===== src/rtl/pwm_pkg.sv =====
// Shared definitions for the pulse_width_modulator block.
//   PWM_BITS_DEFAULT : default counter / compare / width size
//   pwm_dir_t        : counting direction of the PWM counter
package pwm_pkg;

    localparam int unsigned PWM_BITS_DEFAULT = 11;

    typedef enum logic {
        PWM_DIR_UP   = 1'b0,
        PWM_DIR_DOWN = 1'b1
    } pwm_dir_t;

endpackage : pwm_pkg


===== src/rtl/pwm_counter.sv =====
// Period counter for the PWM generator: edge-aligned wrap or center-aligned
// up/down turnaround, plus the sample-slot strobe.
// Build option: define PWM_DUAL_SLOPE_EN to compile in dual/double-slope
// counting; otherwise the mode inputs are ignored and there is no dir register.
// Ports:
//   clk, rst_n       : clock, asynchronous active-low reset
//   dual_slope_en    : 1 = up/down counting
//   double_slope_en  : dual mode only, also strobe at the top turnaround
//   compare_max      : top count M
//   cnt              : current count
//   dir              : current direction (always UP in single-slope builds)
//   pulse_done       : combinational, last cycle of the current (half-)period
module pwm_counter
    import pwm_pkg::*;
#(
    parameter int unsigned BITS = PWM_BITS_DEFAULT
) (
    input  logic            clk,
    input  logic            rst_n,
    input  logic            dual_slope_en,
    input  logic            double_slope_en,
    input  logic [BITS-1:0] compare_max,
    output logic [BITS-1:0] cnt,
    output pwm_dir_t        dir,
    output logic            pulse_done
);

    logic [BITS-1:0] cnt_q;
    logic [BITS-1:0] cnt_d;
    pwm_dir_t        dir_q;
    pwm_dir_t        dir_d;
    logic            top_c;
    logic            done_c;

    // Count register.
    always_ff @(posedge clk or negedge rst_n) begin
        if (!rst_n) begin
            cnt_q <= '0;
        end else begin
            cnt_q <= cnt_d;
        end
    end

`ifdef PWM_DUAL_SLOPE_EN
    // Direction register.
    always_ff @(posedge clk or negedge rst_n) begin
        if (!rst_n) begin
            dir_q <= PWM_DIR_UP;
        end else begin
            dir_q <= dir_d;
        end
    end
`else
    // Single-slope only: direction is constant and the mode inputs are unused.
    logic unused_mode;
    assign dir_q       = PWM_DIR_UP;
    assign unused_mode = dual_slope_en ^ double_slope_en;
`endif

    // Next count / direction and the sample strobe.
    // '>=' makes a compare_max lowered below cnt behave as top reached.
    always_comb begin
        cnt_d  = cnt_q;
        dir_d  = PWM_DIR_UP;
        done_c = 1'b0;
        top_c  = (cnt_q >= compare_max);
`ifdef PWM_DUAL_SLOPE_EN
        if (dual_slope_en) begin
            dir_d = dir_q;
            if (dir_q == PWM_DIR_UP) begin
                if (top_c) begin
                    // Hold at the top for a second cycle, then count down.
                    dir_d  = PWM_DIR_DOWN;
                    done_c = double_slope_en;
                end else begin
                    cnt_d = cnt_q + BITS'(1);
                end
            end else begin
                if (cnt_q == '0) begin
                    // Hold at zero for a second cycle, then count up.
                    dir_d  = PWM_DIR_UP;
                    done_c = 1'b1;
                end else begin
                    cnt_d = cnt_q - BITS'(1);
                end
            end
        end else
`endif
        begin
            done_c = top_c;
            cnt_d  = top_c ? '0 : cnt_q + BITS'(1);
        end
    end

    assign cnt        = cnt_q;
    assign dir        = dir_q;
    assign pulse_done = done_c & rst_n;

endmodule : pwm_counter


===== src/rtl/pulse_width_modulator.sv =====
// Counter-based PWM generator for the noise-shaping DAC output stage.
// Build option: define PWM_DUAL_SLOPE_EN for dual/double-slope support.
// Ports:
//   clk, rst_n       : clock, asynchronous active-low reset
//   dual_slope_en    : 1 = center-aligned (up/down) counting
//   double_slope_en  : dual mode only, also sample at the top turnaround
//   compare_max      : top count M, sampled every cycle
//   pulse_width      : requested high time W, captured when pulse_done = 1
//   pulse_done       : last cycle of the current (half-)period
//   pwm_out          : modulated output, cnt < captured width
module pulse_width_modulator
    import pwm_pkg::*;
#(
    parameter int unsigned BITS = PWM_BITS_DEFAULT
) (
    input  logic            clk,
    input  logic            rst_n,
    input  logic            dual_slope_en,
    input  logic            double_slope_en,
    input  logic [BITS-1:0] compare_max,
    input  logic [BITS-1:0] pulse_width,
    output logic            pulse_done,
    output logic            pwm_out
);

    logic [BITS-1:0] cnt;
    logic [BITS-1:0] w_q;
    pwm_dir_t        unused_dir;

    pwm_counter #(
        .BITS (BITS)
    ) u_counter (
        .clk             (clk),
        .rst_n           (rst_n),
        .dual_slope_en   (dual_slope_en),
        .double_slope_en (double_slope_en),
        .compare_max     (compare_max),
        .cnt             (cnt),
        .dir             (unused_dir),
        .pulse_done      (pulse_done)
    );

    // Width register: new width applies from the first cycle of the next slot.
    always_ff @(posedge clk or negedge rst_n) begin
        if (!rst_n) begin
            w_q <= '0;
        end else if (pulse_done) begin
            w_q <= pulse_width;
        end
    end

    // Compare decoded from registers only.
    assign pwm_out = (cnt < w_q);

endmodule : pulse_width_modulator


===== config.mk =====
export PLATFORM = asap7
export DESIGN_NAME = pulse_width_modulator
export DESIGN_NICKNAME = d
export VERILOG_FILES = /design/src/rtl/pwm_pkg.sv /design/src/rtl/pwm_counter.sv /design/src/rtl/pulse_width_modulator.sv
export SDC_FILE = /design/constraint.sdc
export NUM_CORES = 1
export LEC_CHECK = 0
export ABC_AREA = 1
export BUFFER_PORTS_ARGS = -buffer_cell BUFx2_ASAP7_75t_R
export CORE_MARGIN = 1.5
export CORE_UTILIZATION = 50
export CORNER = WC
export CTS_CLUSTER_DIAMETER = 10
export DETAILED_ROUTE_END_ITERATION = 10
export GPL_TIMING_DRIVEN = 1
export PLACE_DENSITY = 0.73
export SLEW_MARGIN = 10
export SYNTH_ARGS = -nofsm -noshare
export SYNTH_HDL_FRONTEND = slang
export SYNTH_SLANG_ARGS = --single-unit

===== constraint.sdc =====
# times in ps, capacitances in fF
create_clock -name clk -period 765 [get_ports clk]
set_input_delay 114.75 -clock clk [delete_from_list [all_inputs] [get_ports clk]]
set_output_delay 114.75 -clock clk [all_outputs]
set_load 1 [all_outputs]

==> summary.txt, run 1 <==
Floorplan
  • Initial Utilization: 52.4%
  • Core area: 47.4 µm²
  • DIE AREA: 101 µm²
  • Chip width: 10.0 µm
  • Rows: 25
  • Ports: 28
  • DIE HEIGHT: 10.0 µm

Synthesis
  • Synth cell count leaders: 35 x NOR2x1, 30 x INVx1, 22 x DFFASRHQNx1, 17 x AOI21x1, 16 x NAND2x1
  • Synth Cell Area: 24.8 µm²
  • Dominant cell type by area after synthesis: DFFASRHQNx1
  • Yosys warning count: 1
  • Dominant cells by area after synthesis: DFFASRHQNx1 34%, NOR2x1 12%, AOI21x1 8.0%
  • Cell with the most instances after synthesis: NOR2x1
  • Post-Synthesis Cells: 190
  • Syn_area_per_cell: 0.131 µm²
  • Asr flop ratio synth: 100%
  • #FFs+latches synth: 22
  • Sequential share of the synthesized area: 33.6%
  • Most used DFF post-synth: DFFASRHQNx1
  • Post-synth top area share: 33.6%
  • Post-synth cell types: 30

Setup path
  • Reg2reg start: u_counter.cnt[5]$_DFF_PN0_
  • Reg2reg end: u_counter.cnt[4]$_DFF_PN0_
  • Worst Setup Path Type: register to output pin
  • Setup crit start kind: register
  • Reg2Reg Depth: 7
  • Crit end category: output pin
  • R2R Setup Slk: 250 ps
  • Crit path arrival time: 452 ps
  • Data required, critical path: 650 ps
  • Critical path peak fanout: 7

Drt
  • M2 WL: 136 µm
  • Via density: 5.28
  • Final WL: 328 µm
  • First-pass detailed-route iteration total: 2
  • Routed length per instance: 1.16 µm
  • Drc violations: 0
  • Initial DRC count: 9
  • Routed length on M4: 20 µm
  • Post-route ant nets: 0
  • M3 WL: 153 µm
  • Via count: 1,495

STA
  • Period Utilization, post-route: 74.1%
  • Max-slew violations: 0
  • Final hold slack: 66.8 ps
  • Setup TNS: 0 ps
  • Final setup fails: 0
  • RSZ-0062 raised after global routing: false
  • Fmax: 1760 MHz
  • Worst Clk Skew: 5.76 ps
  • Slew HR: 25.4%
  • Hold Fails Final Rpt: 0
  • Fin crit period: 567 ps
  • Slew at the pin closest to its max-slew limit: 239 ps

Clocking
  • Hold-fix buffers at CTS: 0
  • CTS-repair resized insts: 0
  • H-tree lvl count: 1
  • Root Driver: BUFx2
  • TritonCTS clock tree: done
  • Clk slew on worst S/H paths: 52 ps
  • Max clock buf depth: 2
  • Clk sinks: 22
  • CTS Buf Count: 3
  • Post-CTS setup buffer count: 0
  • Worst skew pair latency: 67 ps

Worst hold path
  • Hold endpoint: w_q[3]$_DFFE_PN0P_
  • WHS Path Cells: 3
  • Min-Delay Path Class: input port to register
  • Hold_sp: pulse_width[3]

GRT
  • Grt ovf: 0
  • First-pass GRT wire length: 542 µm
  • GRT Resource Usage Total: 4.05%
  • Vias in the first global route: 1,410
  • Pin count of the biggest net entering global routing: 35

Cells and area
  • Proportion of layout cells with a drive suffix above 1: 25.8%
  • Nets: 261
  • N_diodes: 0
  • Seq. cell area: 8.34 µm²
  • Fill count: 283
  • Multi-input logic area: 14.2 µm²
  • Area grow syn2layout: 14.6%

Power
  • Static Leak: 253 nW
  • Pwr dens: 5050 nW/µm²
  • Maximum vdd drop: 1.17 mV

Placed design
  • I/O Buffers: 25
  • Detailed placer's ending HPWL: 288 µm
  • GP Congestion: 0.513

Outcome
  • Outcome: finished, final reports clean

Run
  • Max-cap viol count: 0
## how the worst max path moves through the flow
stage | start | to | slack [ps]
after detailed placement | compare_max[6] | u_counter.cnt[10]$_DFF_PN0_ | 255
after global placement | compare_max[6] | u_counter.cnt[6]$_DFF_PN0_ | 259
after CTS | u_counter.cnt[5]$_DFF_PN0_ | pulse_done | 194
final | u_counter.cnt[5]$_DFF_PN0_ | pulse_done | 198
after global routing | u_counter.cnt[5]$_DFF_PN0_ | pulse_done | 177
after floorplan | u_counter.cnt[6]$_DFF_PN0_ | pulse_done | 300
## power breakdown
| part | internal [mW] | total, mW | switching, mW |
|---|---|---|---|
| Clock | 0.00319 | 0.0103 | 0.00711 |
| Combinational | 0.0377 | 0.0772 | 0.0393 |
| Sequential | 0.0422 | 0.0562 | 0.0140 |
## logic make-up after synthesis
group	count (synthesis)	synth area share, %
AO/OA/AOI/OAI	37	17.4
flip-flops	22	33.6
buffers and inverters	38	8.98
other	1	0.176
AND/OR/NAND/NOR	80	32.2
adder cells (fa/ha/maj)	3	1.59
XOR/XNOR	9	5.99
## area by class of cell
cell class	count	share of cell area, %
Tap cell	50	5.12
Inverter	31	4.82
Multi-Input combinational cell	129	49.9
Tie cell	22	3.38
Timing Repair Buffer	26	6.66
Sequential cell	22	29.3
Clock buffer	3	0.768
## flip-flops by register name, indices dropped and copies added (netlist names)
signal         count
w_q               11
u_counter.cnt     11
## worst max-delay path, cell delays in order (launching register included)
cell	delay (ps)
DFFASRHQNx1	147
XOR2x1	63
NAND2x2	28
NOR2x1	28
NAND2x1	23
AOI21x1	18
OAI21x1	25
INVx1	19
BUFx2	32
## placed cells by master (no fill, tap or decap), types with 2 or more instances in the layout
master,n
DFFASRHQNx1,22
AND3x1,8
OR3x1,2
XNOR2x2,2
AO22x1,2
NOR2x1,35
TIEHIx1,22
AO21x1,4
OA22x2,2
AOI21x1,17
OAI21x1,6
NAND2x1,16
NOR3x1,2
NOR2x2,10
MAJx2,3
BUFx2,29
XOR2x2,4
AOI22x1,2
INVx1,30
XOR2x1,3
OA21x2,3
AND2x2,4
## layer usage
metal  track usage (%)  share of wire, %
M7                   0                 0
M6                   0                 0
M5                2.06               5.5
M4                1.09               6.1
M3                8.06                47
M2                8.49                41
## metrics by stage
stage	instance area [µm²]	cells	util, %	setup slack, ps	total power [mW]
3_3_place_gp	28.2	280	59.6	259	0.134
2_1_floorplan	25.7	211	-	300	0.131
3_5_place_dp	28.2	280	59.6	255	0.135
6_report	28.5	283	60.1	198	0.144
4_1_cts	28.5	283	60.1	194	0.145
5_1_grt	28.5	283	60.1	177	0.150
Power figures use the tool's default switching activity.
==> inputs of run 2 (changes only) <==
- PLACE_DENSITY: 0.73 -> 0.75
- clock period: 765 -> 490 ps (I/O delays scaled with it)
==> run 2 against run 1 <==
  * The run now ends with setup timing unresolved
  * Count of clock-buffer cells in the layout increased by 1
  * Sequential power increased by 42%
  * Sequential share of layout area is 1.5 points lower
  * Worst hold slack worse by 43 ps
==> summary.txt, run 2 (synthesis results as in run 1) <==
Outcome
  • Outcome: finished, violations left
  • Failing checks: setup timing

STA
  • Final hold slack: 23.4 ps
  • Slew HR: 65.5%
  • Hold Fails Final Rpt: 0
  • Fin crit period: 499 ps
  • Final setup fails: 2
  • RSZ-0062 raised after global routing: true
  • Worst Clk Skew: 6.12 ps
  • Max-slew violations: 0
  • Slew at the pin closest to its max-slew limit: 110 ps
  • Fmax: 2000 MHz
  • Final worst slack: -9.19 ps
  • Period Utilization, post-route: 102%

Worst hold path
  • Min-Delay Path Class: input port to register
  • Hold_sp: pulse_width[2]
  • WHS Path Cells: 3

Clocking
  • Worst skew pair latency: 69 ps
  • TritonCTS clock tree: done
  • Max clock buf depth: 2
  • Clk sinks: 22
  • Root Driver: BUFx2
  • Clk slew on worst S/H paths: 54 ps
  • CTS Buf Count: 3
  • H-tree lvl count: 1

Cells and area
  • Area grow syn2layout: 20.6%
  • Post-route cell area: 29.9 µm²
  • Commonest cells after routing, fill and taps aside: 37 x BUFx2, 35 x NOR2x1, 30 x INVx1
  • Nets: 277
  • Commonest non-fill, non-tap cell in the layout: BUFx2
  • Proportion of layout cells with a drive suffix above 1: 30.8%
  • N_diodes: 0

Drt
  • First-pass detailed-route iteration total: 2
  • Initial DRC count: 4
  • Final WL: 356 µm
  • Post-route ant nets: 0
  • Via density: 5.31
  • Via count: 1,594
  • Drc violations: 0
  • Routed length per instance: 1.19 µm

Setup path
  • Crit path arrival time: 426 ps
  • Setup crit start kind: register
  • Critical Path Source: u_counter.cnt[4]$_DFF_PN0_
  • Reg2reg start: u_counter.cnt[4]$_DFF_PN0_
  • Reg2Reg Depth: 10
  • Crit end category: output pin
  • Data required, critical path: 417 ps
  • Critical path peak fanout: 3
  • Worst Setup Path Type: register to output pin

Power
  • Power, Total: 242 µW
  • Pwr dens: 8070 nW/µm²
  • Maximum vdd drop: 1.75 mV
  • Static Leak: 281 nW

Floorplan
  • Rows: 25
  • Chip width: 10.0 µm
  • Core area: 47.4 µm²
  • Ports: 28
  • Initial Utilization: 52.4%
  • DIE HEIGHT: 10.0 µm
  • DIE AREA: 101 µm²

Run
  • Max-cap viol count: 0

GRT
  • GRT Resource Usage Total: 4.62%
  • Pin count of the biggest net entering global routing: 20
  • First-pass GRT wire length: 606 µm
  • Grt ovf: 0
  • Vias in the first global route: 1,523

Placed design
  • I/O Buffers: 25
  • Placed Instance Area: 28.9 µm²
  • Detailed placer's ending HPWL: 305 µm
  • GP Congestion: 0.509
run 2: cell types whose count changed in the layout (fill, tap and decap cells not counted), sizes merged:
| cell | change |
|---|---|
| BUF | +17 |
run 2: stage by stage:
step	TNS [ps]	worst slack (ps)	cells	utilization (%)
after global placement	0	47.5	288	61.0
after detailed placement	0	42.0	288	61.0
after global routing	-61.4	-31.8	300	63.2
after CTS	-21.3	-10.7	299	63.0
after floorplan	0	66.6	211	-
final	-11.2	-9.19	300	63.2
run 2: per-layer routing:
metal | vias to the layer above | routed length [µm] | global-route usage (%)
M7 | - | 0 | 0
M6 | 0 | 0 | 0
M5 | 0 | 20 | 2.39
M4 | 15 | 26 | 1.34
M3 | 63 | 171 | 9.46
M2 | 832 | 138 | 9.30
M1 | 684 | - | -
run 2: area by class of cell:
type | instances | area [µm²]
multi-input cells | 129 | 14.2
inverters | 31 | 1.37
tie cells | 22 | 0.962
flip-flops and latches | 22 | 8.34
fillers | 277 | 17.4
repair buffers | 42 | 3.21
well taps | 50 | 1.46
clock buffers | 4 | 0.394
run 2: repair_timing:
action                                 4_1_cts  5_1_grt
setup endpoints to repair                    2        2
gates resized for setup                      3        0
setup buffers                                7        0
hold buffers                                 0        1
endpoints found under the hold margin        0        7
pin swaps                                    1        1
run 2: worst paths after layout:
kind	endpoint	slack [ps]
worst max-delay path	pulse_done	-9
worst max register to register	w_q[7]$_DFFE_PN0P_	42
min in group asynchronous	w_q[10]$_DFFE_PN0P_	26
worst min register to register	w_q[2]$_DFFE_PN0P_	105
worst min-delay path	w_q[2]$_DFFE_PN0P_	23
max in group asynchronous	u_counter.cnt[0]$_DFF_PN0_	343
run 2: report_power, final:
group / total (mW) / internal [mW] / switching, mW
registers: 0.0798 / 0.0658 / 0.0139
clock network: 0.0221 / 0.0103 / 0.0118
logic: 0.140 / 0.0671 / 0.0724
run 2: worst max-delay path, cell delays in order, from the launching register on:
cell	delay (ps)
DFFASRHQNx1	110
BUFx3	40
XOR2x1	38
NAND2x1	25
NOR2x1	25
NAND2x1	22
AOI21x1	18
OAI21x1	30
INVx1	18
BUFx3	29
